<file path="src/rtl/cpu_ctrl_pkg.sv">
// Shared encodings for the multi-cycle CPU sequencer: FSM states and PC operation codes.
package cpu_ctrl_pkg;

  typedef enum logic [3:0] {
    StIdle      = 4'd0,
    StFetch     = 4'd1,
    StDecode    = 4'd2,
    StRegRead   = 4'd3,
    StAlu       = 4'd4,
    StMem       = 4'd5,
    StWriteback = 4'd6,
    StHalt      = 4'd7,
    StFault     = 4'd8
  } state_e;

  localparam logic [1:0] PC_HOLD   = 2'b00;
  localparam logic [1:0] PC_INC    = 2'b01;
  localparam logic [1:0] PC_BRANCH = 2'b10;

  localparam int unsigned CntWidth = 8;

  // States in which the sequencer waits on a memory handshake.
  function automatic logic is_mem_wait(state_e s);
    return (s == StFetch) || (s == StMem);
  endfunction

endpackage

</file>
<file path="src/rtl/ctrl_timeout_counter.sv">
// Memory-handshake wait counter; hit flags the wait cycle on which the count reaches limit.
module ctrl_timeout_counter
  import cpu_ctrl_pkg::*;
(
  input  logic                clk,
  input  logic                rst_n,
  input  logic                clear,
  input  logic                count,
  input  logic [CntWidth-1:0] limit,
  output logic                hit
);

  logic [CntWidth-1:0] cnt_q;
  logic [CntWidth:0]   cnt_next;

  assign cnt_next = {1'b0, cnt_q} + {{CntWidth{1'b0}}, 1'b1};
  assign hit      = count && (cnt_next == {1'b0, limit});

  always_ff @(posedge clk or negedge rst_n) begin
    if (!rst_n) begin
      cnt_q <= '0;
    end else if (clear) begin
      cnt_q <= '0;
    end else if (count && (cnt_q != {CntWidth{1'b1}})) begin
      cnt_q <= cnt_next[CntWidth-1:0];
    end
  end

endmodule

</file>
<file path="src/rtl/control_unit.sv">
// Multi-cycle instruction sequencer with registered one-hot stage enables.
// Define CTRL_MEM_TIMEOUT_EN to fault on memory handshakes that exceed MEM_TIMEOUT wait cycles.
module control_unit
  import cpu_ctrl_pkg::*;
#(
  parameter int unsigned MEM_TIMEOUT = 255
) (
  input  logic       I_clk,
  input  logic       I_reset_n,
  input  logic       I_mem_ready,
  input  logic       I_halt,
  input  logic       I_is_mem,
  input  logic       I_is_store,
  input  logic       I_writes_rd,
  input  logic       I_branch_taken,
  output logic       O_en_fetch,
  output logic       O_en_decode,
  output logic       O_en_reg,
  output logic       O_reg_write,
  output logic       O_en_alu,
  output logic       O_mem_req,
  output logic       O_mem_we,
  output logic       O_en_pc,
  output logic [1:0] O_pc_op,
  output logic       O_halted,
  output logic       O_fault
);

  if (MEM_TIMEOUT < 1 || MEM_TIMEOUT > 255) begin : g_bad_timeout
    $error("MEM_TIMEOUT must be in 1..255");
  end

  state_e state_q, state_d;
  logic   timeout_hit;

`ifdef CTRL_MEM_TIMEOUT_EN
  logic wait_count;
  logic wait_clear;

  // Cleared whenever outside a wait state, so every FETCH/MEM entry starts from zero.
  assign wait_clear = !is_mem_wait(state_q);
  assign wait_count = is_mem_wait(state_q) && !I_mem_ready;

  ctrl_timeout_counter u_timeout (
    .clk   (I_clk),
    .rst_n (I_reset_n),
    .clear (wait_clear),
    .count (wait_count),
    .limit (CntWidth'(MEM_TIMEOUT)),
    .hit   (timeout_hit)
  );
`else
  assign timeout_hit = 1'b0;
`endif

  always_comb begin
    state_d = state_q;
    case (state_q)
      StIdle:      state_d = StFetch;
      StFetch: begin
        if (I_mem_ready)      state_d = StDecode;
        else if (timeout_hit) state_d = StFault;
      end
      StDecode:    state_d = I_halt ? StHalt : StRegRead;
      StRegRead:   state_d = StAlu;
      StAlu:       state_d = I_is_mem ? StMem : StWriteback;
      StMem: begin
        if (I_mem_ready)      state_d = StWriteback;
        else if (timeout_hit) state_d = StFault;
      end
      StWriteback: state_d = StFetch;
      StHalt:      state_d = StHalt;
      StFault:     state_d = StFault;
      default:     state_d = StIdle;
    endcase
  end

  // Outputs decode the next state so they are valid for the whole cycle spent in it.
  always_ff @(posedge I_clk or negedge I_reset_n) begin
    if (!I_reset_n) begin
      state_q     <= StIdle;
      O_en_fetch  <= 1'b0;
      O_en_decode <= 1'b0;
      O_en_reg    <= 1'b0;
      O_reg_write <= 1'b0;
      O_en_alu    <= 1'b0;
      O_mem_req   <= 1'b0;
      O_mem_we    <= 1'b0;
      O_en_pc     <= 1'b0;
      O_pc_op     <= PC_HOLD;
      O_halted    <= 1'b0;
      O_fault     <= 1'b0;
    end else begin
      state_q     <= state_d;
      O_en_fetch  <= (state_d == StFetch);
      O_en_decode <= (state_d == StDecode);
      O_en_reg    <= (state_d == StRegRead) || (state_d == StWriteback);
      O_reg_write <= (state_d == StWriteback) && I_writes_rd && !I_is_store;
      O_en_alu    <= (state_d == StAlu);
      O_mem_req   <= is_mem_wait(state_d);
      O_mem_we    <= (state_d == StMem) && I_is_store;
      O_en_pc     <= (state_d == StWriteback);
      O_pc_op     <= (state_d != StWriteback) ? PC_HOLD :
                     (I_branch_taken ? PC_BRANCH : PC_INC);
      O_halted    <= (state_d == StHalt);
      O_fault     <= (state_d == StFault);
    end
  end

endmodule

</file>
<file path="config.mk">
export PLATFORM = asap7
export DESIGN_NAME = control_unit
export DESIGN_NICKNAME = d
export VERILOG_FILES = /design/src/rtl/cpu_ctrl_pkg.sv /design/src/rtl/ctrl_timeout_counter.sv /design/src/rtl/control_unit.sv
export SDC_FILE = /design/constraint.sdc
export NUM_CORES = 1
export LEC_CHECK = 0
export BUFFER_PORTS_ARGS = -buffer_cell BUFx2_ASAP7_75t_R
export CORE_MARGIN = 3
export CORE_UTILIZATION = 52
export CORNER = BC
export CTS_CLUSTER_SIZE = 16
export DETAILED_ROUTE_END_ITERATION = 16
export PLACE_DENSITY = 0.79
export SLEW_MARGIN = 20
export SYNTH_ARGS = -nofsm -noshare
export SYNTH_HDL_FRONTEND = slang
export SYNTH_SLANG_ARGS = --single-unit
</file>
<file path="constraint.sdc">
# times in ps, capacitances in fF
create_clock -name I_clk -period 160 [get_ports I_clk]
set_input_delay 16 -clock I_clk [delete_from_list [all_inputs] [get_ports I_clk]]
set_output_delay 16 -clock I_clk [all_outputs]
set_load 1 [all_outputs]
</file>
==> metrics.cfg, run 1 <==
[run_status]
status=complete, no violations

[hold_path]
worstHoldPathType=input pin to register
min_delay_path_depth=3
min-delay-start=I_mem_ready
holdPathEnd=O_mem_req

[critical_path]
crit_fanout=7
start_kind=register
rrSetupSlack_ps=7
crit_buf_inv=1
r2r-end=O_mem_we
slowest_stage=DFFASRHQNx1
cpLargestDelayFamily=flip-flops
critPathMaxStageDelay_ps=66
endpoint_kind=register
ff2ff_path_depth=4
arrival_ps=171
reg2reg_from=state_q[0]
crit_type=register to register
cp_data_required_time_ps=178
worstPathCellList=INVx5 > OR4x1 > AND4x2 > AND3x2

[global_route]
grt_max_degree=16
grt_pass1_wl_um=300
grt_pass1_vias=647
grt.total_usage_pct=2.19
grt-ovfl-total=0

[cells_and_area]
multiInputGateArea_um2=3.08
regArea_um2=5.69
nets=122
diodes=0
drive_gt1_share_pct=44.2
reg.largest.list=state_q: 4 flops, O_pc_op: 2 flops
largest_register_ffs=4
fill_cells=101
syn2layout_area_growth_pct=31.2
post-route-util_pct=76.5
top_register=state_q

[die]
io-pin-count=20
die_h_um=10.5
rows=15
initial_core_util_pct=58.3
die_area_um2=110
coreArea_um2=17.9
dieWidth_um=10.5

[place]
place_congestion=0.495
io_buffers=19
hpwl_um=160

[synth]
yosys.area.top_type=DFFASRHQNx1
yosysWarnings=1
yosysSeqAreaShare_pct=54.4
synth_area_um2=10.5
synth_seq_cells=15
synth_top_area_share_pct=54.4
netlist_instances=72
ys_types=20
synth.area.top_cells=DFFASRHQNx1, INVx1, BUFx6f
synth.avg_cell_area_um2=0.145

[power]
powerDensity_nw_per_um2=43700
finalPower_uw=600
ir_worst_vdd_v=0.0119
leakage_nw=6.13

[clocking]
cts.sinks=15
h-tree-depth=1
clk_pin_slew_ps=19
cts_tree=built
clk_latency_ps=31
cts_buffer_depth=2
cts_buffers=3
cts_root_buf=BUFx2

[routing]
drc_errors=0
antenna_left=0
drt_first_pass_iters=2
via_per_inst=4.87
wl_um=189
avgRoutedWirePerCell_um=1.32
vias=697
drt_iter0_drc=14

[timing]
skew_ps=2.02
hold_violations=0
slew_viol_final=0
tightest_slew_ps=59.4
fin_crit_sh_pct=95.5
fin_tns_setup_ps=0
setup_viol=0
post-route-min-period_ps=153
rsz0062_at_grt=false
fmax_mhz=6540
relSlewSlack_pct=81.4

[job]
cap_violations=0

-- report_power, final --
group | internal (mW) | leakage [nW] | switching, mW
logic | 0.167 | 4.34 | 0.132
clock network | 0.0333 | 0.174 | 0.0421
registers | 0.187 | 1.62 | 0.0376
total | 0.388 | 6.13 | 0.212
-- worst reg2reg max path: stages (launching register included) --
cell,delay [ps]
DFFASRHQNx1,66
INVx5,12
OR4x1,14
AND4x2,28
AND3x2,21
-- worst max path at each step --
stage / from / to / slack [ps] / depth (start not counted)
floorplan: state_q[2] / O_reg_write / 15 / 5
global placement: state_q[0] / O_mem_we / 13 / 4
detailed placement: state_q[0] / O_mem_we / 11 / 4
CTS: state_q[0] / O_mem_we / 8 / 4
global route: state_q[0] / O_mem_we / 4 / 4
finish: state_q[0] / O_mem_we / 7 / 4
-- synthesized netlist by cell type --
master	n
INVx1	16
DFFASRHQNx1	15
AND2x2	5
AND3x1	4
AO21x1	4
BUFx6f	4
INVx2	3
NAND2x1	3
OA21x2	3
AND3x2	2
AND4x1	2
AND4x2	2
NOR2x1	2
AOI211x1	1
BUFx3	1
INVx5	1
OA211x2	1
OR4x1	1
TIEHIx1	1
XNOR2x2	1
-- placed cells by master, fill, tap and decap left out, types with 2 or more instances in the layout --
cell type / netlist / final
AND4x1: 2 / 2
TIEHIx1: 1 / 15
AND3x2: 2 / 2
NAND2x1: 3 / 3
DFFASRHQNx1: 15 / 15
BUFx2: 0 / 28
AND4x2: 2 / 2
INVx1: 16 / 16
AND2x2: 5 / 5
BUFx3: 1 / 3
NOR2x1: 2 / 2
OA21x2: 3 / 3
AND3x1: 4 / 4
AO21x1: 4 / 4
INVx2: 3 / 3
-- per-layer routing --
| layer | vias up | track usage [%] | wire [µm] |
|---|---|---|---|
| M1 | 283 | - | - |
| M2 | 354 | 3.73 | 58 |
| M3 | 45 | 4.09 | 87 |
| M4 | 15 | 2.00 | 31 |
| M5 | 0 | 1.06 | 12 |
| M6 | 0 | 0 | 0 |
| M7 | - | 0 | 0 |
-- repair_timing --
action / 4_1_cts / 5_1_grt
resized for setup: 0 / 0
hold endpoints to repair: 18 / 0
hold buffers: 5 / 0
setup buffers: 0 / 0
-- area by class of cell --
| cell class | instances | share of cell area [%] |
|---|---|---|
| tie cells | 15 | 4.78 |
| multi-input cells | 31 | 22.4 |
| repair buffers | 28 | 15.7 |
| well taps | 30 | 6.38 |
| inverters | 20 | 7.12 |
| clock buffers | 4 | 2.13 |
| flip-flops and latches | 15 | 41.4 |
-- stage by stage --
stage                     cell area [µm²]  worst slack, ps  hold WS, ps  instances
after floorplan                      11.1             15.4       -0.903         86
after global placement               13.1             12.7         20.9        134
after detailed placement             13.1             10.8         20.7        134
after CTS                            13.7             7.54         1.79        143
after global routing                 13.7             3.84         1.63        143
final                                13.7             7.13         1.87        143
-- kinds of logic (layout without fill, tap and decap cells) --
logic type             Yosys count  count (layout)  synth area share (%)
AO/OA/AOI/OAI                    9               9                  9.07
XOR/XNOR                         1               1                  1.53
AND/OR/NAND/NOR                 21              21                  18.8
flip-flops                      15              15                  54.4
buffers and inverters           25              52                  15.8
other                            1              15                 0.418
Power figures use the tool's default switching activity.
==> run 2, diff against run 1 <==
--- a/config.mk
+++ b/config.mk
@@ -6,10 +6,11 @@
 export NUM_CORES = 1
 export LEC_CHECK = 0
 export BUFFER_PORTS_ARGS = -buffer_cell BUFx2_ASAP7_75t_R
+export CAP_MARGIN = 20
 export CORE_MARGIN = 3
 export CORE_UTILIZATION = 52
 export CORNER = BC
-export CTS_CLUSTER_SIZE = 16
+export CTS_CLUSTER_SIZE = 20
 export DETAILED_ROUTE_END_ITERATION = 16
 export PLACE_DENSITY = 0.79
 export SLEW_MARGIN = 20
==> constraint.sdc (replaced) <==
# times in ps, capacitances in fF
create_clock -name I_clk -period 154 [get_ports I_clk]
set_input_delay 15.4 -clock I_clk [delete_from_list [all_inputs] [get_ports I_clk]]
set_output_delay 15.4 -clock I_clk [all_outputs]
set_load 1 [all_outputs]
==> metrics.cfg, run 2 (same netlist as run 1, synthesis figures left out) <==
[run_status]
status=complete, no violations

[critical_path]
cp_data_required_time_ps=172
crit_type=register to register
crit_buf_inv=2
critPathMaxStageDelay_ps=63
slowest_stage=DFFASRHQNx1
arrival_ps=169
worstPathCellList=BUFx3 > NAND2x1 > AO21x1 > INVx2 > AND3x2
cpLargestDelayFamily=flip-flops
endpoint_kind=register
start_kind=register
ff2ff_path_depth=5
worstSetupPathDepth=5
crit_fanout=8

[die]
dieWidth_um=10.5
initial_core_util_pct=58.3
rows=15
coreArea_um2=17.9
io-pin-count=20
die_area_um2=110
die_h_um=10.5

[global_route]
grt-busiest-layer=M3
grt_max_degree=16
grt_pass1_vias=681
use_m2_pct=3.78
grt.total_usage_pct=2.40
m3_usage_pct=4.64
grt-ovfl-total=0
grt_pass1_wl_um=319
grt_use_m4_pct=2.21

[cells_and_area]
largest_register_ffs=4
multiInputGateArea_um2=3.08
fill_cells=103
post-route-util_pct=77.0
nets=123
finalInstanceArea_um2=13.8
final_cell_mix=BUFx2, INVx1, DFFASRHQNx1, TIEHIx1, AND2x2
drive_gt1_share_pct=44.7
final_cells=144
reg.largest.list=state_q: 4 flops, O_pc_op: 2 flops
syn2layout_area_growth_pct=32.1
layout.cells.most_common=BUFx2
regArea_um2=5.69
top_register=state_q
diodes=0

[timing]
whs_ps=1.41
fin_tns_setup_ps=0
slew_viol_final=0
setup_viol=0
fin_ws_ps=3.72
tightest_slew_ps=52.2
skew_ps=1.86
post-route-min-period_ps=150
fin_crit_sh_pct=97.6
fmax_mhz=6650
hold_violations=0
relSlewSlack_pct=83.7
rsz0062_at_grt=false

[clocking]
cts-hold-fix-buffers=5
cts_tree=built
clk_pin_slew_ps=18
cts_buffer_depth=2
clk_latency_ps=31
cts.sinks=15
cts_resized=0
cts_buffers=3
cts_setup_buffers=0
h-tree-depth=1
cts_root_buf=BUFx2

[job]
cap_violations=0

[routing]
drc_errors=0
antenna_left=0
via_per_inst=4.81
drt_iter0_drc=26
vias=693
avgRoutedWirePerCell_um=1.42
wl_um=204
drt_first_pass_iters=2

[power]
leakage_nw=6.20
powerDensity_nw_per_um2=45800
intPower_uw=408
ir_worst_vdd_v=0.0128
seqPwrFrac_pct=35.5
finalPower_uw=633
p_sw_share_pct=35.6
clockPowerShare_pct=12.4
pwr-share-comb_pct=52.1
switching_power_uw=225

[place]
place_inst=135
io_buffers=19
pre_cts_slack_ps=7.34
placed_area_um2=13.2
hpwl_um=166
place_congestion=0.511

[hold_path]
worstHoldPathType=input pin to register
min_delay_path_depth=3

## run 2: changes by cell type in the layout (fill, tap and decap cells not counted)
| cell | delta |
|---|---|
| BUFx3 | +1 |
## run 2: path summary, 6_finish.rpt
| check | end | start | slack [ps] |
|---|---|---|---|
| hold / removal | O_mem_req | I_mem_ready | 1 |
| min in group asynchronous | O_en_pc | I_reset_n | 10 |
| max in group asynchronous | O_mem_we | I_reset_n | 134 |
| setup / recovery | O_mem_we | state_q[1] | 4 |
| hold reg to reg | state_q[3] | state_q[2] | 60 |
| setup reg to reg | O_mem_we | state_q[1] | 4 |
## run 2: power groups by stage
stage | sequential [mW] | combinational, mW | clock, mW
final | 0.225 | 0.330 | 0.0787
after global routing | 0.227 | 0.347 | 0.0845
after CTS | 0.225 | 0.332 | 0.0795
after detailed placement | 0.229 | 0.328 | 0
after global placement | 0.228 | 0.325 | 0
after floorplan | 0.216 | 0.277 | 0
## run 2: metal layers
metal	wire length (µm)	share of wire [%]	vias to the layer above
M7	0	0	-
M6	0	0	0
M5	14	6.9	0
M4	37	18	14
M3	98	48	45
M2	54	26	349
M1	-	-	285
## run 2: area by class of cell
class,count,share of cell area (%)
clock buffers,4,2.11
well taps,30,6.34
multi-input cells,31,22.3
inverters,20,7.07
flip-flops and latches,15,41.2
tie cells,15,4.75
repair buffers,29,16.3
## run 2: worst register-to-register path: cells and delay by family (launching register included)
family	cells	stage delay, ps
flip-flops	1	63
buffers and inverters	2	29
AND/OR/NAND/NOR	2	26
AO/OA/AOI/OAI	1	20
==> run 3, diff against run 2 <==
--- a/config.mk
+++ b/config.mk
@@ -8,11 +8,11 @@
 export BUFFER_PORTS_ARGS = -buffer_cell BUFx2_ASAP7_75t_R
 export CAP_MARGIN = 20
 export CORE_MARGIN = 3
-export CORE_UTILIZATION = 52
+export CORE_UTILIZATION = 56
 export CORNER = BC
 export CTS_CLUSTER_SIZE = 20
 export DETAILED_ROUTE_END_ITERATION = 16
-export PLACE_DENSITY = 0.79
+export PLACE_DENSITY = 0.84
 export SLEW_MARGIN = 20
 export SYNTH_ARGS = -nofsm -noshare
 export SYNTH_HDL_FRONTEND = slang
==> constraint.sdc (replaced) <==
# times in ps, capacitances in fF
create_clock -name I_clk -period 180 [get_ports I_clk]
set_input_delay 18 -clock I_clk [delete_from_list [all_inputs] [get_ports I_clk]]
set_output_delay 18 -clock I_clk [all_outputs]
set_load 1 [all_outputs]
==> metrics.cfg, run 3 (same netlist as run 1, synthesis figures left out) <==
[cells_and_area]
final_cell_mix=BUFx2, INVx1, DFFASRHQNx1, TIEHIx1, AND2x2
nets=119
largest_register_ffs=4
diodes=0
fill_cells=92
top_register=state_q
syn2layout_area_growth_pct=28.3
post-route-util_pct=77.6
layout.cells.most_common=BUFx2
regArea_um2=5.69
reg.largest.list=state_q: 4 flops, O_pc_op: 2 flops
multiInputGateArea_um2=3.08
drive_gt1_share_pct=42.7

[hold_path]
worstHoldPathType=input pin to asynchronous set/reset pin

[timing]
slew_viol_final=0
post-route-min-period_ps=159
fin_crit_sh_pct=88.3
setup_viol=0
fin_tns_setup_ps=0
fmax_mhz=6290
relSlewSlack_pct=78.8
hold_violations=1
whs_ps=-0.433
skew_ps=2.07
tightest_slew_ps=67.8
rsz0062_at_grt=false

[routing]
drt_first_pass_iters=2
wl_m4_um=33
avgRoutedWirePerCell_um=1.39
drt_iter0_drc=35
m2_length_um=53
drc_errors=0
wl_m3_um=88
via_per_inst=4.91
wl_um=194
vias=688
antenna_left=0

[clocking]
cts.sinks=15
cts_setup_buffers=0
cts_root_buf=BUFx2
clk_latency_ps=32
cts-hold-fix-buffers=4
clk_pin_slew_ps=19
cts_resized=0
cts_tree=built
cts_buffer_depth=2
h-tree-depth=1
cts_buffers=3

[die]
rows=15
die_h_um=10.3
coreArea_um2=17.3
die_area_um2=107
initial_core_util_pct=60.5
dieWidth_um=10.3
io-pin-count=20

[place]
place_congestion=0.486
hpwl_um=162
io_buffers=19

[critical_path]
endpoint_kind=register
crit_type=register to register
arrival_ps=178
crit_fanout=9
start_kind=register
cp_data_required_time_ps=199

[power]
ir_worst_vdd_v=0.00982
leakage_nw=5.89
finalPower_uw=518
powerDensity_nw_per_um2=38600

[run_status]
status=finished, violations left
violations=hold timing

[global_route]
grt_max_degree=16
grt.total_usage_pct=2.37
grt_pass1_wl_um=316
grt_pass1_vias=690
grt-ovfl-total=0

[job]
cap_violations=0

[run 3: changes by cell type in the layout (fill, tap and decap cells not counted), sizes merged]
cell / change
BUF: -4
[run 3: path summary, 6_finish.rpt]
check                            startpoint     endpoint  slack (ps)  depth (start not counted)
worst max register to register   state_q[1]     O_mem_we          21                          4
worst min-delay path              I_reset_n  O_reg_write        -0.4                          2
max in group asynchronous         I_reset_n    O_mem_req         168                          2
min in group I_clk              I_mem_ready    O_mem_req           4                          3
worst min register to register   state_q[3]     O_en_alu          61                          1
worst max-delay path             state_q[1]     O_mem_we          21                          4
[run 3: power by group]
group          internal [mW]  switching [mW]  total (mW)
Combinational          0.134           0.111       0.245
Sequential             0.167          0.0383       0.205
Clock                 0.0296          0.0382      0.0678
[run 3: stage by stage]
stage	hold WS [ps]	instances	setup WS (ps)	area, µm²
4_1_cts	0.851	140	22.0	13.4
3_3_place_gp	22.9	132	28.1	12.8
5_1_grt	0.129	140	17.4	13.4
3_5_place_dp	22.8	132	25.9	12.8
2_1_floorplan	1.10	86	35.4	11.1
6_report	-0.433	140	21.0	13.4
[run 3: final cells by class]
cell class,count,share of cell area [%]
tap,30,6.52
tie,15,4.89
inverter,20,7.28
clock buffer,4,2.17
timing repair buffer,25,13.8
multi-input combinational,31,22.9
sequential,15,42.4
[run 3: routing by layer]
| metal | share of wire [%] | GRT usage, % | vias to the layer above |
|---|---|---|---|
| M3 | 45 | 4.06 | 47 |
| M2 | 27 | 3.93 | 346 |
| M7 | 0 | 0 | - |
| M1 | - | - | 277 |
| M4 | 17 | 1.66 | 18 |
| M5 | 9.3 | 2.20 | 0 |
| M6 | 0 | 0 | 0 |
[run 3: worst max-delay path: stages, from the launching register on]
cell         delay (ps)
DFFASRHQNx1          67
INVx2                16
OR4x1                14
AND4x2               28
AND3x2               21
